**src/rtl/mem_read_arbiter_pkg.sv**
```systemverilog
// mem_arb_pkg: shared FSM state type and default burst-length width for the read arbiter
package mem_arb_pkg;
  typedef enum logic [1:0] {ARB_IDLE, ARB_ADDR, ARB_DATA} arb_state_e;
  localparam int LEN_W = 4;
endpackage

```
**src/rtl/mem_read_arbiter_if.sv**
```systemverilog
// mem_read_arbiter_if: requester-side and memory-side AR/R signals of the read arbiter
interface mem_read_arbiter_if import mem_arb_pkg::*; #(
  parameter int NUM_REQ    = 4,
  parameter int ADDR_WIDTH = 26,
  parameter int DATA_WIDTH = 32,
  parameter int LEN_WIDTH  = LEN_W
);
  logic [NUM_REQ-1:0]            req_arvalid;
  logic [NUM_REQ*ADDR_WIDTH-1:0] req_araddr;
  logic [NUM_REQ*LEN_WIDTH-1:0]  req_arlen;
  logic [NUM_REQ-1:0]            req_arready;
  logic [NUM_REQ-1:0]            req_rvalid;
  logic                          req_rlast;
  logic [DATA_WIDTH-1:0]         req_rdata;
  logic [NUM_REQ-1:0]            req_rready;
  logic                          mem_arvalid;
  logic [ADDR_WIDTH-1:0]         mem_araddr;
  logic [LEN_WIDTH-1:0]          mem_arlen;
  logic                          mem_arready;
  logic                          mem_rvalid;
  logic [DATA_WIDTH-1:0]         mem_rdata;
  logic                          mem_rlast;
  logic                          mem_rready;
  logic                          busy;
  logic                          len_err;
  modport master (
    input  req_arvalid, req_araddr, req_arlen, req_rready,
           mem_arready, mem_rvalid, mem_rdata, mem_rlast,
    output req_arready, req_rvalid, req_rlast, req_rdata,
           mem_arvalid, mem_araddr, mem_arlen, mem_rready, busy, len_err
  );
  modport slave (
    output req_arvalid, req_araddr, req_arlen, req_rready,
           mem_arready, mem_rvalid, mem_rdata, mem_rlast,
    input  req_arready, req_rvalid, req_rlast, req_rdata,
           mem_arvalid, mem_araddr, mem_arlen, mem_rready, busy, len_err
  );
endinterface

```
**src/rtl/mem_read_arbiter_rr_picker.sv**
```systemverilog
// rr_picker: first asserted request at or after rr_ptr, wrapping at NUM_REQ
module rr_picker #(
  parameter int NUM_REQ = 4,
  parameter int IW      = $clog2(NUM_REQ)
) (
  input  logic [NUM_REQ-1:0] req,
  input  logic [IW-1:0]      rr_ptr,
  output logic               valid,
  output logic [IW-1:0]      index
);
  // scan from the farthest offset down so the nearest hit to rr_ptr wins
  always_comb begin
    valid = 1'b0;
    index = '0;
    for (int i = NUM_REQ - 1; i >= 0; i--) begin
      if (req[(int'(rr_ptr) + i) % NUM_REQ]) begin
        valid = 1'b1;
        index = IW'((int'(rr_ptr) + i) % NUM_REQ);
      end
    end
  end
endmodule

```
**src/rtl/mem_read_arbiter.sv**
```systemverilog
// mem_read_arbiter: round-robin sharing of one AR/R read port, grant held for a whole burst
module mem_read_arbiter import mem_arb_pkg::*; #(
  parameter int NUM_REQ    = 4,
  parameter int ADDR_WIDTH = 26,
  parameter int DATA_WIDTH = 32,
  parameter int LEN_WIDTH  = LEN_W
) (
  input logic clk,
  input logic rst,
  mem_read_arbiter_if.master bus
);
  localparam int IW = $clog2(NUM_REQ);
  arb_state_e            state_q, state_d;
  logic [IW-1:0]         rr_ptr_q, rr_ptr_d, owner_q, owner_d;
  logic [ADDR_WIDTH-1:0] araddr_q, araddr_d;
  logic [LEN_WIDTH-1:0]  arlen_q, arlen_d, beat_cnt_q, beat_cnt_d;
  logic                  len_err_q, len_err_d;
  logic                  pick_valid, beat;
  logic [IW-1:0]         pick_idx;
  logic [NUM_REQ-1:0]    owner_oh;
  rr_picker #(.NUM_REQ(NUM_REQ)) u_picker (
    .req    (bus.req_arvalid),
    .rr_ptr (rr_ptr_q),
    .valid  (pick_valid),
    .index  (pick_idx)
  );
  assign owner_oh = {{(NUM_REQ-1){1'b0}}, 1'b1} << owner_q;
  assign beat     = (state_q == ARB_DATA) && bus.mem_rvalid && bus.mem_rready;
  // next state: capture the picked request in IDLE, hold until AR accepted, count beats until rlast
  always_comb begin
    state_d    = state_q;
    rr_ptr_d   = rr_ptr_q;
    owner_d    = owner_q;
    araddr_d   = araddr_q;
    arlen_d    = arlen_q;
    beat_cnt_d = beat_cnt_q;
    len_err_d  = len_err_q;
    case (state_q)
      ARB_IDLE: if (pick_valid) begin
        state_d  = ARB_ADDR;
        owner_d  = pick_idx;
        araddr_d = bus.req_araddr[pick_idx*ADDR_WIDTH +: ADDR_WIDTH];
        arlen_d  = bus.req_arlen[pick_idx*LEN_WIDTH +: LEN_WIDTH];
      end
      ARB_ADDR: if (bus.mem_arready) begin
        state_d    = ARB_DATA;
        beat_cnt_d = '0;
      end
      ARB_DATA: if (beat) begin
        beat_cnt_d = beat_cnt_q + 1'b1;
        len_err_d  = len_err_q | (bus.mem_rlast != (beat_cnt_q == arlen_q));
        if (bus.mem_rlast) begin
          state_d  = ARB_IDLE;
          rr_ptr_d = (owner_q == IW'(NUM_REQ - 1)) ? '0 : owner_q + 1'b1;
        end
      end
      default: state_d = ARB_IDLE;
    endcase
  end
  // arbiter state; async reset abandons any burst in progress
  always_ff @(posedge clk or posedge rst) begin
    if (rst) begin
      state_q    <= ARB_IDLE;
      rr_ptr_q   <= '0;
      owner_q    <= '0;
      araddr_q   <= '0;
      arlen_q    <= '0;
      beat_cnt_q <= '0;
      len_err_q  <= 1'b0;
    end else begin
      state_q    <= state_d;
      rr_ptr_q   <= rr_ptr_d;
      owner_q    <= owner_d;
      araddr_q   <= araddr_d;
      arlen_q    <= arlen_d;
      beat_cnt_q <= beat_cnt_d;
      len_err_q  <= len_err_d;
    end
  end
  assign bus.mem_arvalid = state_q == ARB_ADDR;
  assign bus.mem_araddr  = araddr_q;
  assign bus.mem_arlen   = arlen_q;
  assign bus.req_arready = (state_q == ARB_ADDR && bus.mem_arready) ? owner_oh : '0;
  assign bus.mem_rready  = (state_q == ARB_DATA) && bus.req_rready[owner_q];
  assign bus.req_rvalid  = (state_q == ARB_DATA && bus.mem_rvalid) ? owner_oh : '0;
  assign bus.req_rlast   = (state_q == ARB_DATA) && bus.mem_rlast;
  assign bus.req_rdata   = (state_q == ARB_DATA) ? bus.mem_rdata : {DATA_WIDTH{1'b0}};
  assign bus.busy        = state_q != ARB_IDLE;
  assign bus.len_err     = len_err_q;
endmodule

```
**src/flat_wrapper.sv**
```systemverilog
// flat-port wrapper written by rule: the top's interface ports become plain ports
module mem_read_arbiter_flat import mem_arb_pkg::*;
#(
  parameter int NUM_REQ    = 4,
  parameter int ADDR_WIDTH = 26,
  parameter int DATA_WIDTH = 32,
  parameter int LEN_WIDTH  = LEN_W
)
  (clk, rst, bus_req_arvalid, bus_req_araddr, bus_req_arlen, bus_req_rready, bus_mem_arready, bus_mem_rvalid, bus_mem_rdata, bus_mem_rlast, bus_req_arready, bus_req_rvalid, bus_req_rlast, bus_req_rdata, bus_mem_arvalid, bus_mem_araddr, bus_mem_arlen, bus_mem_rready, bus_busy, bus_len_err);
  mem_read_arbiter_if #(.NUM_REQ(NUM_REQ), .ADDR_WIDTH(ADDR_WIDTH), .DATA_WIDTH(DATA_WIDTH), .LEN_WIDTH(LEN_WIDTH)) bus_i ();
  input logic clk;
  input logic rst;
  input wire logic [$bits(bus_i.req_arvalid)-1:0] bus_req_arvalid;
  input wire logic [$bits(bus_i.req_araddr)-1:0] bus_req_araddr;
  input wire logic [$bits(bus_i.req_arlen)-1:0] bus_req_arlen;
  input wire logic [$bits(bus_i.req_rready)-1:0] bus_req_rready;
  input wire logic [$bits(bus_i.mem_arready)-1:0] bus_mem_arready;
  input wire logic [$bits(bus_i.mem_rvalid)-1:0] bus_mem_rvalid;
  input wire logic [$bits(bus_i.mem_rdata)-1:0] bus_mem_rdata;
  input wire logic [$bits(bus_i.mem_rlast)-1:0] bus_mem_rlast;
  output wire logic [$bits(bus_i.req_arready)-1:0] bus_req_arready;
  output wire logic [$bits(bus_i.req_rvalid)-1:0] bus_req_rvalid;
  output wire logic [$bits(bus_i.req_rlast)-1:0] bus_req_rlast;
  output wire logic [$bits(bus_i.req_rdata)-1:0] bus_req_rdata;
  output wire logic [$bits(bus_i.mem_arvalid)-1:0] bus_mem_arvalid;
  output wire logic [$bits(bus_i.mem_araddr)-1:0] bus_mem_araddr;
  output wire logic [$bits(bus_i.mem_arlen)-1:0] bus_mem_arlen;
  output wire logic [$bits(bus_i.mem_rready)-1:0] bus_mem_rready;
  output wire logic [$bits(bus_i.busy)-1:0] bus_busy;
  output wire logic [$bits(bus_i.len_err)-1:0] bus_len_err;
  assign bus_i.req_arvalid = bus_req_arvalid;
  assign bus_i.req_araddr = bus_req_araddr;
  assign bus_i.req_arlen = bus_req_arlen;
  assign bus_i.req_rready = bus_req_rready;
  assign bus_i.mem_arready = bus_mem_arready;
  assign bus_i.mem_rvalid = bus_mem_rvalid;
  assign bus_i.mem_rdata = bus_mem_rdata;
  assign bus_i.mem_rlast = bus_mem_rlast;
  assign bus_req_arready = bus_i.req_arready;
  assign bus_req_rvalid = bus_i.req_rvalid;
  assign bus_req_rlast = bus_i.req_rlast;
  assign bus_req_rdata = bus_i.req_rdata;
  assign bus_mem_arvalid = bus_i.mem_arvalid;
  assign bus_mem_araddr = bus_i.mem_araddr;
  assign bus_mem_arlen = bus_i.mem_arlen;
  assign bus_mem_rready = bus_i.mem_rready;
  assign bus_busy = bus_i.busy;
  assign bus_len_err = bus_i.len_err;
  mem_read_arbiter #(.NUM_REQ(NUM_REQ), .ADDR_WIDTH(ADDR_WIDTH), .DATA_WIDTH(DATA_WIDTH), .LEN_WIDTH(LEN_WIDTH)) u_core (.clk(clk), .rst(rst), .bus(bus_i));
endmodule
```
**config.mk**
```make
export PLATFORM = asap7
export DESIGN_NAME = mem_read_arbiter_flat
export DESIGN_NICKNAME = d
export VERILOG_FILES = /design/src/rtl/mem_read_arbiter_pkg.sv /design/src/rtl/mem_read_arbiter_if.sv /design/src/rtl/mem_read_arbiter_rr_picker.sv /design/src/rtl/mem_read_arbiter.sv /design/src/flat_wrapper.sv
export SDC_FILE = /design/constraint.sdc
export NUM_CORES = 1
export LEC_CHECK = 0
export ABC_CLOCK_PERIOD_IN_PS = 232
export BUFFER_PORTS_ARGS = -buffer_cell BUFx2_ASAP7_75t_R
export CAP_MARGIN = 0
export CORE_MARGIN = 2
export CORE_UTILIZATION = 43
export CORNER = BC
export DETAILED_ROUTE_END_ITERATION = 6
export GPL_TIMING_DRIVEN = 0
export PLACE_DENSITY = 0.79
export SYNTH_ARGS = -nofsm -noshare
export SYNTH_HDL_FRONTEND = slang
export SYNTH_SLANG_ARGS = --single-unit
```
**constraint.sdc**
```tcl
# times in ps, capacitances in fF
create_clock -name clk -period 232 [get_ports clk]
set_input_delay 34.8 -clock clk [delete_from_list [all_inputs] [get_ports clk]]
set_output_delay 34.8 -clock clk [all_outputs]
set_load 10 [all_outputs]
```
==> results.tsv, run 1 <==
stage	metric	value	unit
synthesis	yosysUniqueCellTypes	27	
timing	tightestPinTransition	268	ps
routing	drt-m2-wl	611	um
routing	first_pass_iters	4	
routing	routed_wl	1870	um
floorplanning	core	109	um^2
worst_hold_path	hold_path.class	input pin to register	
synthesis	yosysSeqAreaShare	31.9	%
synthesis	ys_seq_elements	41	
synthesis	yosysMostFrequentCell	AO21x1	
pwr	switching_power	1430	uW
clocking	path_clk_slew	31	ps
timing	fin_crit	224	ps
pwr	p_clk_share	4.9	%
status	outcome	finished clean	
floorplanning	die_h	14.6	um
clocking	cts_tree	built	
placement	dp_hpwl	1560	um
synthesis	synth.largest_area_cell	DFFASRHQNx1	
synthesis	async_reset_ff_share	100	%
layout	num_antenna_cells	0	
floorplanning	top_level_ports	240	
synthesis	ys.flop_type	DFFASRHQNx1	
synthesis	synth_comb_area_leader	compound AO/OA/AOI/OAI gates	
placement	placed_area	70.1	um^2
pwr	pwr-share-comb	77.0	%
routing	drc_errors	0	
global_route	grt_pass1_vias	4939	
global_route	grt_usage	9.89	%
layout	final_area	71.9	um^2
timing	setup_viol	0	
placement	io_buffers	239	
run	maxCapViolCount	0	
clocking	htree_levels	2	
worst_setup_path	critPathMaxFanout	8	
clocking	cts_buffer_depth	2	
routing	ant_nets	0	
timing	fin_skew	4.15	ps
timing	slew_viol_final	0	
floorplanning	die_area	214	um^2
synthesis	yosys.area.top_type_share	31.9	%
synthesis	synth_compound_area_share	40.8	%
layout	final_nets	838	
synthesis	synthTopCellsByCount	AO21x1 (67), OA211x2 (65), INVx1 (47), AND3x1 (42), DFFASRHQNx1 (41)	
worst_setup_path	critPathRequiredTime	197	ps
routing	route.m3.wl	733	um
pwr	p_int	1350	uW
synthesis	netlist_instances	382	
synthesis	yosys.area_share.simple	13.9	%
pwr	power.density	38600	mW/mm^2
routing	wl_per_cell	2.50	um
floorplanning	die_w	14.6	um
synthesis	synthAdderAreaFrac	0	%
clocking	cts_made_buffers	5	
synthesis	ys_top_cells_by_area	DFFASRHQNx1 (32%), OA211x2 (16%), AO21x1 (12%)	
clocking	clock_latency	42	ps
floorplanning	row_count	38	
routing	via_per_inst	7.08	
timing	max_freq	4460	MHz
worst_setup_path	setup.worst_path.start_class	register	
synthesis	synth_area_per_cell	0.127	um^2
synthesis	synth_xor_area_share	1.98	%
pwr	share_seq_of_total_power	18.1	%
placement	gp_congestion	0.593	
global_route	grt_pass1_wl	2710	um
timing	setup_tns	0	ps
routing	dr_wl_m4	338	um
layout	final_util	66.2	%
global_route	grt_max_degree	42	
worst_setup_path	crit_type	register to output port	
worst_setup_path	crit_arrival	190	ps
clocking	ctsRootBufferMaster	BUFx2	
layout	fillers	632	
pwr	vdd_drop_max	15400	uV
clocking	cts.sinks	41	
global_route	grt_overflow	0	
layout	drive_gt1_share	61.1	%
timing	hold_viol_final	0	
timing	rsz0062_at_grt	no	
clocking	cts-hold-fix-buffers	0	
pwr	switching_share	51.4	%
pwr	p_leak	0.0386	uW
timing	fin_crit_sh	96.7	%
worst_setup_path	endpoint_kind	output port	
synthesis	ys_warn_count	1	
routing	drt_iter0_markers	139	
timing	slew_headroom	16.2	%
layout	syn2layout_area_growth	47.7	%
synthesis	syn-cell-area	48.7	um^2
floorplanning	start_util	44.8	%
routing	num_vias	5307	
==> final cells by class <==
class | count | area [um^2] | area share, %
Sequential cell | 41 | 15.5 | 21.6
Tie cell | 41 | 1.79 | 2.50
Buffer | 43 | 3.60 | 5.01
Tap cell | 76 | 2.22 | 3.08
Clock inverter | 3 | 0.262 | 0.365
Multi-Input combinational cell | 250 | 27.6 | 38.4
Clock buffer | 5 | 0.365 | 0.507
Inverter | 47 | 2.10 | 2.92
Timing Repair Buffer | 244 | 18.4 | 25.6
==> metrics by stage <==
stage / hold WS (ps) / power, uW / setup WS, ps / cells
3_5_place_dp: 47.8 / 2580 / 2.57 / 737
3_3_place_gp: 46.9 / 2570 / 3.86 / 737
4_1_cts: 12.5 / 2760 / 1.22 / 750
5_1_grt: 12.2 / 2860 / 0.140 / 750
6_report: 13.8 / 2770 / 7.60 / 750
2_1_floorplan: 43.1 / 2200 / 25.5 / 422
==> critical path, stage by stage (launching register included) <==
cell and delay (ps):
DFFASRHQNx1 47, BUFx6f 17, INVx2 8, OA211x2 30, INVx1 7, AND3x1 20, BUFx6f 17
==> routing by layer <==
metal	vias to the layer above	part of all wire [%]	track usage (%)
M5	6	9.9	5.62
M7	-	0	0
M2	2665	33	19.4
M6	2	0	0
M4	139	18	7.35
M1	1985	-	-
M3	510	39	17.0
==> cell families (layout without fill, tap and decap cells) <==
logic type | after synthesis | after routing
compound gates | 171 | 171
buf+inv | 90 | 342
simple gates | 73 | 73
flops | 41 | 41
xor+xnor | 6 | 6
other cells | 1 | 41
==> flip-flops by register name (all words and copies together), names as in the netlist <==
name                   count
u_core.bus.mem_arlen       4
u_core.beat_cnt_q          4
u_core.bus.mem_araddr     26
u_core.state_q             2
u_core.owner_q             2
u_core.bus.len_err         1
u_core.rr_ptr_q            2
==> path summary, 6_finish.rpt <==
kind,start,to,slack (ps),cells past startpoint
max reg2reg,u_core.rr_ptr_q[0],u_core.bus.mem_araddr[5],11,7
min reg2reg,u_core.bus.len_err,u_core.bus.len_err,48,2
min in group asynchronous,rst,u_core.bus.mem_araddr[14],46,2
max in group asynchronous,rst,u_core.bus.mem_araddr[4],134,2
min,bus_mem_arready,u_core.beat_cnt_q[1],14,3
max,u_core.owner_q[1],bus_mem_rready,8,6
==> what timing repair did <==
action,in CTS,in global routing
hold endpoints to repair,0,0
pin swaps,1,0
endpoints found under the setup margin,44,26
gates resized for setup,33,11
setup buffers,5,0
==> layout by cell type (no fill, tap or decap) <==
cell and instances:
BUFx2 246, AO21x1 67, OA211x2 65, INVx1 45
AND3x1 42, DFFASRHQNx1 41, TIEHIx1 41, BUFx3 38
AO222x2 16, OA222x2 15, NAND2x1 8, BUFx6f 6
OAI21x1 5, XNOR2x2 5, AND2x2 4, OR3x1 4
AND4x1 4, OR2x2 3, NOR2x1 3, BUFx4f 2
INVx3 2, OA21x2 2, OR3x2 1, NAND3x2 1
AND3x2 1, AOI221x1 1, NOR2x2 1, INVx2 1
OR5x1 1, XOR2x2 1, INVx4 1, INVx5 1
==> power by group through the flow <==
stage	sequential [uW]	combinational [uW]	clock, uW
6_report	502	2130	137
5_1_grt	508	2200	144
4_1_cts	501	2120	139
3_5_place_dp	519	2060	0
3_3_place_gp	516	2050	0
2_1_floorplan	509	1690	0
No activity file was read; power rests on OpenSTA's default activity.
==> inputs of run 2 (changes only) <==
Settings changed: CELL_PAD_IN_SITES_DETAIL_PLACEMENT set to 0, CELL_PAD_IN_SITES_GLOBAL_PLACEMENT set to 1, CORE_UTILIZATION 43 to 33, MAX_ROUTING_LAYER set to M5, PLACE_DENSITY 0.79 to not set, PLACE_DENSITY_LB_ADDON set to 0.1.
==> run 2 against run 1 <==
Global-route usage grew 1.3 points. Die area up 22%. Wire length is 2.5% higher. Sequential power grew 0.8%. Critical endpoint unchanged. Largest power group unchanged. Total power up 3.1%. Register-to-register slack is essentially flat. Sequential cell count unchanged.
==> results.tsv, run 2 (synthesis gave the netlist of run 1 again) <==
stage	metric	value	unit	change
status	outcome	finished clean		
global_route	grt_usage	11.1	%	+1.3 points
layout	fillers	874		+38%
routing	drc_errors	0		unchanged
pwr	switching_share	49.9	%	-1.5 points
clocking	clock_latency	44	ps	+3 ps
placement	dp_hpwl	1580	um	+1.1%
worst_setup_path	endpoint_kind	output port		
worst_setup_path	cp_common_cell	BUFx6f		
layout	fin_cells	766		+2.1%
floorplanning	core	143	um^2	+32%
layout	layout_common_cells	BUFx2 (236), AO21x1 (67), OA211x2 (65)		
timing	tightestPinTransition	267	ps	-0.636 ps
worst_setup_path	critPathSlowestCell	DFFASRHQNx1		
clocking	cts_made_buffers	5		unchanged
layout	multi_input_area	27.6	um^2	unchanged
worst_setup_path	critPathMaxFanout	10		+2
timing	fin_crit_sh	97.7	%	+0.98 points
pwr	power.density	39200	mW/mm^2	+1.5%
timing	setup_viol	0		unchanged
pwr	switching_power	1430	uW	about the same
worst_setup_path	crit_arrival	192	ps	+2 ps
pwr	share_seq_of_total_power	17.7	%	-0.4 points
layout	num_antenna_cells	0		unchanged
timing	hold_viol_final	0		unchanged
placement	io_buffers	239		unchanged
routing	drt_iter0_markers	129		-7.2%
clocking	cts_tree	built		
layout	drive_gt1_share	61.4	%	+0.23 points
routing	ant_nets	0		unchanged
layout	final_nets	842		+0.48%
routing	via_per_inst	6.89		-2.7%
worst_setup_path	cp_top_family	flip-flops		
layout	area.sequential	15.5	um^2	unchanged
floorplanning	row_count	44		+16%
clocking	htree_levels	2		unchanged
pwr	p_int	1430	uW	+6.3%
worst_setup_path	path_cells	BUFx6f -> OA211x2 -> INVx1 -> AND3x1 -> BUFx6f		
worst_setup_path	critPathRequiredTime	197	ps	about the same
timing	slew_headroom	16.4	%	+0.20 points
placement	dpl.cell_count	749		+1.6%
routing	wl_per_cell	2.51	um	+0.37%
worst_setup_path	setup.worst_path.start_class	register		
floorplanning	start_util	34.0	%	-11 points
routing	routed_wl	1920	um	+2.5%
clocking	cts.sinks	41		unchanged
pwr	vdd_drop_max	6190	uV	-60%
timing	fin_skew	2.20	ps	-1.95 ps
pwr	p_leak	0.0394	uW	+2.3%
pwr	p_total	2860	uW	+3.1%
worst_hold_path	hold_path.class	input pin to register		
layout	final_area	73.0	um^2	+1.6%
floorplanning	die_w	16.1	um	+10%
routing	num_vias	5274		-0.62%
layout	final_common_cell	BUFx2		
timing	fin_crit	227	ps	+2.26 ps
worst_setup_path	crit_type	register to output port		
timing	max_freq	4410	MHz	-1.0%
worst_setup_path	cpPeakStageDelay	53	ps	+6 ps
floorplanning	top_level_ports	240		unchanged
pwr	pwr-share-comb	75.2	%	-1.8 points
timing	rsz0062_at_grt	no		
layout	largest_reg_flops	26		unchanged
routing	first_pass_iters	6		+2
clocking	ctsRootBufferMaster	BUFx4		
run	maxCapViolCount	0		unchanged
placement	gp_congestion	0.613		+3.3%
layout	syn2layout_area_growth	50.1	%	
global_route	grt_overflow	0		unchanged
worst_setup_path	crit_buf_inv	3		-1
global_route	grt_pass1_vias	5134		+3.9%
global_route	grt_max_degree	42		unchanged
clocking	cts_buffer_depth	2		unchanged
pwr	p_clk_share	7.1	%	+2.2 points
floorplanning	die_h	16.1	um	+10%
clocking	path_clk_slew	19	ps	-12 ps
timing	slew_viol_final	0		unchanged
floorplanning	die_area	261	um^2	+22%
global_route	grt_pass1_wl	2800	um	+3.4%
placement	placed_area	70.4	um^2	+0.50%
layout	final_util	51.0	%	-15 points
## run 2: worst reg2reg max path: cells and delay by family (launching register included)
| kind | cells | stage delay, ps |
|---|---|---|
| simple gates | 1 | 9 |
| flops | 1 | 53 |
| compound gates | 4 | 94 |
| buf+inv | 2 | 52 |
## run 2: layout make-up
cell class / instances / area share, %
plain buffers: 43 / 4.99
inverters: 47 / 2.87
tie cells: 41 / 2.46
multi-input cells: 250 / 37.8
flip-flops and latches: 41 / 21.3
well taps: 88 / 3.51
repair buffers: 248 / 25.7
clock buffers: 7 / 1.26
clock inverters: 1 / 0.140
## run 2: metrics by stage
step	TNS [ps]	setup WS, ps	hold WS (ps)
2_1_floorplan	0	25.5	43.1
3_3_place_gp	0	0.705	46.4
3_5_place_dp	0	0.0990	46.7
4_1_cts	-1.66	-0.660	12.0
5_1_grt	0	0.128	11.6
6_report	0	5.34	13.1
## run 2: path summary, 6_finish.rpt
kind / start / to / slack (ps) / cells past startpoint
min: bus_mem_arready / u_core.beat_cnt_q[1] / 13 / 3
min reg2reg: u_core.bus.len_err / u_core.bus.len_err / 46 / 2
max reg2reg: u_core.rr_ptr_q[0] / u_core.bus.mem_araddr[1] / 12 / 7
min in group asynchronous: rst / u_core.bus.mem_araddr[4] / 55 / 2
max: u_core.owner_q[0] / bus_mem_rready / 5 / 5
max in group asynchronous: rst / u_core.bus.mem_araddr[18] / 135 / 2
## run 2: repair_timing
action,4_1_cts,5_1_grt
pin swaps,1,0
setup endpoints to repair,36,45
hold buffers,0,0
setup buffers,2,7
resized for setup,43,5
## run 2: layer usage
| layer | GRT usage [%] | routed length [um] |
|---|---|---|
| M7 | - | 0 |
| M6 | - | 0 |
| M5 | 6.53 | 252 |
| M4 | 4.79 | 215 |
| M3 | 15.3 | 803 |
| M2 | 16.0 | 647 |
## run 2: power groups by stage
stage	Clock, uW	Sequential (uW)	Combinational (uW)
2_1_floorplan	0	509	1690
3_3_place_gp	0	516	2070
3_5_place_dp	0	517	2080
4_1_cts	206	510	2120
5_1_grt	215	511	2230
6_report	202	506	2150
==> inputs of run 3 (changes only) <==
Settings changed: ABC_CLOCK_PERIOD_IN_PS 232 to 185, CORE_UTILIZATION 33 to 30.
Clock period 232 ps to 185 ps, I/O delays scaled along.
==> run 3 against run 2 <==
The run now ends with negative setup slack unresolved. Register-to-register slack worse by 38 ps. Global-route usage is 0.12 points higher. Via count is 3.9% higher. Clock power hardly changed. Core utilization is 1.0 points higher. Sequential power is 25% higher. Critical path depth is 1 higher. Total power is 44% higher. Die area is 7.5% higher. First-iteration DRC count is 10% lower. Clock skew is 0.72 ps higher. Critical path type unchanged. Largest cell class is now buffers. Largest power group unchanged.
==> results.tsv, run 3 (synthesis gave the netlist of run 1 again) <==
stage	metric	value	unit	change
status	outcome	finished with violations		
status	violations	negative setup slack		
worst_setup_path	endpoint_kind	output port		
timing	fin_crit_sh	115	%	
layout	final_common_cell	BUFx2		
pwr	vdd_drop_max	9480	uV	+53%
clocking	path_clk_slew	20	ps	about the same
floorplanning	die_area	280	um^2	+7.5%
layout	largest_reg_flops	26		unchanged
floorplanning	top_level_ports	240		unchanged
global_route	grt_max_degree	42		unchanged
layout	final_nets	871		+3.4%
timing	fin_ws	-27.2	ps	-32.5 ps
layout	fillers	898		+2.7%
timing	max_freq	4710	MHz	
placement	io_buffers	239		unchanged
layout	drive_gt1_share	64.2	%	+2.9 points
routing	wl_per_cell	2.60	um	+3.7%
pwr	power.density	50300	mW/mm^2	+29%
timing	rsz0062_at_grt	yes		
routing	num_vias	5478		+3.9%
routing	dr_wl_m4	270	um	+26%
routing	drt_iter0_markers	116		-10%
worst_setup_path	critPathMaxFanout	3		-7
routing	ant_nets	0		unchanged
layout	final_util	52.1	%	+1.0 points
routing	routed_wl	2080	um	+8.2%
clocking	cts.sinks	41		unchanged
placement	dp_hpwl	1630	um	+2.8%
worst_setup_path	crit_start	u_core.owner_q[0]		
timing	fin_skew	2.93	ps	+0.724 ps
routing	drt-m2-wl	682	um	+5.4%
timing	fin_crit	212	ps	
worst_setup_path	crit_type	register to output port		
global_route	grt_pass1_wl	3020	um	+7.7%
run	maxCapViolCount	0		unchanged
layout	num_antenna_cells	0		unchanged
placement	gp_congestion	0.612		-0.16%
worst_setup_path	critPathSlowestCell	DFFASRHQNx1		
worst_setup_path	rr_endpoint	u_core.bus.mem_araddr[16]		
layout	syn2layout_area_growth	67.9	%	
placement	placed_area	70.7	um^2	+0.39%
worst_setup_path	crit_arrival	184	ps	-7 ps
floorplanning	row_count	46		+4.5%
floorplanning	die_h	16.7	um	+3.7%
floorplanning	start_util	31.0	%	-3.0 points
timing	slew_headroom	11.4	%	-5.0 points
worst_setup_path	reg2reg_slack	-26	ps	-38 ps
clocking	cts_tree	built		
layout	final_area	81.7	um^2	+12%
global_route	grt_pass1_vias	5343		+4.1%
floorplanning	die_w	16.7	um	+3.7%
global_route	grt_overflow	0		unchanged
timing	slew_viol_final	0		unchanged
layout	fin_cells	799		+4.3%
layout	layout_common_cells	BUFx2 (210), BUFx6f (78), AO21x1 (67)		
routing	first_pass_iters	4		-2
routing	route.m3.wl	939	um	+17%
clocking	ctsRootBufferMaster	BUFx4		
timing	hold_viol_final	0		unchanged
clocking	cts_made_buffers	5		unchanged
floorplanning	core	157	um^2	+9.7%
worst_setup_path	path_cells	BUFx3 -> NAND2x1 -> OA211x2 -> INVx1 -> AND3x1 -> BUFx6f		
worst_setup_path	r2r_cells	8		+1
worst_setup_path	endpoint	bus_mem_rready		
placement	dpl.cell_count	753		+0.53%
timing	tightestPinTransition	284	ps	+16.1 ps
clocking	cts_buffer_depth	2		unchanged
routing	dr.max_layer_used	M5		
worst_setup_path	setup.worst_path.start_class	register		
clocking	htree_levels	2		unchanged
worst_setup_path	critPathRequiredTime	157	ps	-40 ps
worst_setup_path	r2r-start	u_core.rr_ptr_q[0]		
clocking	clock_latency	44	ps	about the same
routing	via_per_inst	6.86		-0.42%
worst_hold_path	hold_path.class	input pin to register		
timing	setup_viol	81		+81
routing	drc_errors	0		unchanged
global_route	grt_usage	11.3	%	+0.12 points
worst_setup_path	cpPeakStageDelay	45	ps	-8 ps
pwr	p_leak	0.0501	uW	+27%
[run 3: per-layer routing]
| layer | vias up | track usage (%) |
|---|---|---|
| M1 | 2051 | - |
| M2 | 2888 | 16.1 |
| M3 | 395 | 16.8 |
| M4 | 144 | 5.33 |
| M5 | 0 | 4.35 |
| M6 | 0 | - |
| M7 | - | - |
[run 3: area by class of cell]
type	instances	area, um^2	area share [%]
multi-input combinational	250	28.3	34.6
timing repair buffer	277	25.2	30.8
sequential	41	15.5	19.0
buffer	43	5.34	6.53
tap	92	2.68	3.28
inverter	47	2.20	2.69
tie	41	1.79	2.19
clock buffer	6	0.583	0.714
clock inverter	2	0.175	0.214
[run 3: worst min-delay path by stage]
stage	from	end	slack, ps	cells past startpoint
4_1_cts	bus_mem_arready	u_core.beat_cnt_q[3]	5	3
3_3_place_gp	u_core.bus.len_err	u_core.bus.len_err	46	2
3_5_place_dp	u_core.bus.len_err	u_core.bus.len_err	46	2
6_report	bus_mem_arready	u_core.beat_cnt_q[3]	7	3
5_1_grt	bus_mem_arready	u_core.beat_cnt_q[3]	5	3
2_1_floorplan	bus_mem_arready	u_core.beat_cnt_q[1]	36	2
[run 3: power breakdown]
group | switching (uW) | internal [uW]
registers | 71.0 | 561
logic | 1730 | 1550
clock network | 123 | 79.3
total | 1930 | 2190
[run 3: worst max-delay path: cells and delay by family, from the launching register on]
family | cells | cell delay [ps]
buffers and inverters | 3 | 40
AND/OR/NAND/NOR | 2 | 26
AO/OA/AOI/OAI | 1 | 27
flip-flops | 1 | 45
[run 3: repair_timing]
action / 4_1_cts / 5_1_grt
endpoints found under the setup margin: 83 / 84
pin swaps: 40 / 49
gates cloned: 9 / 3
setup buffers: 26 / 1
resized for setup: 221 / 24
hold buffers: 0 / 0
[run 3: per-stage QoR]
| step | setup slack, ps | total power, uW | TNS, ps | hold slack [ps] |
|---|---|---|---|---|
| floorplan | -12.3 | 2770 | -347 | 36.0 |
| global placement | -38.2 | 3260 | -1135 | 46.1 |
| finish | -27.2 | 4110 | -1250 | 7.24 |
| CTS | -29.7 | 4050 | -1172 | 5.00 |
| global route | -34.3 | 4250 | -1774 | 5.06 |
| detailed placement | -38.6 | 3280 | -1215 | 46.4 |
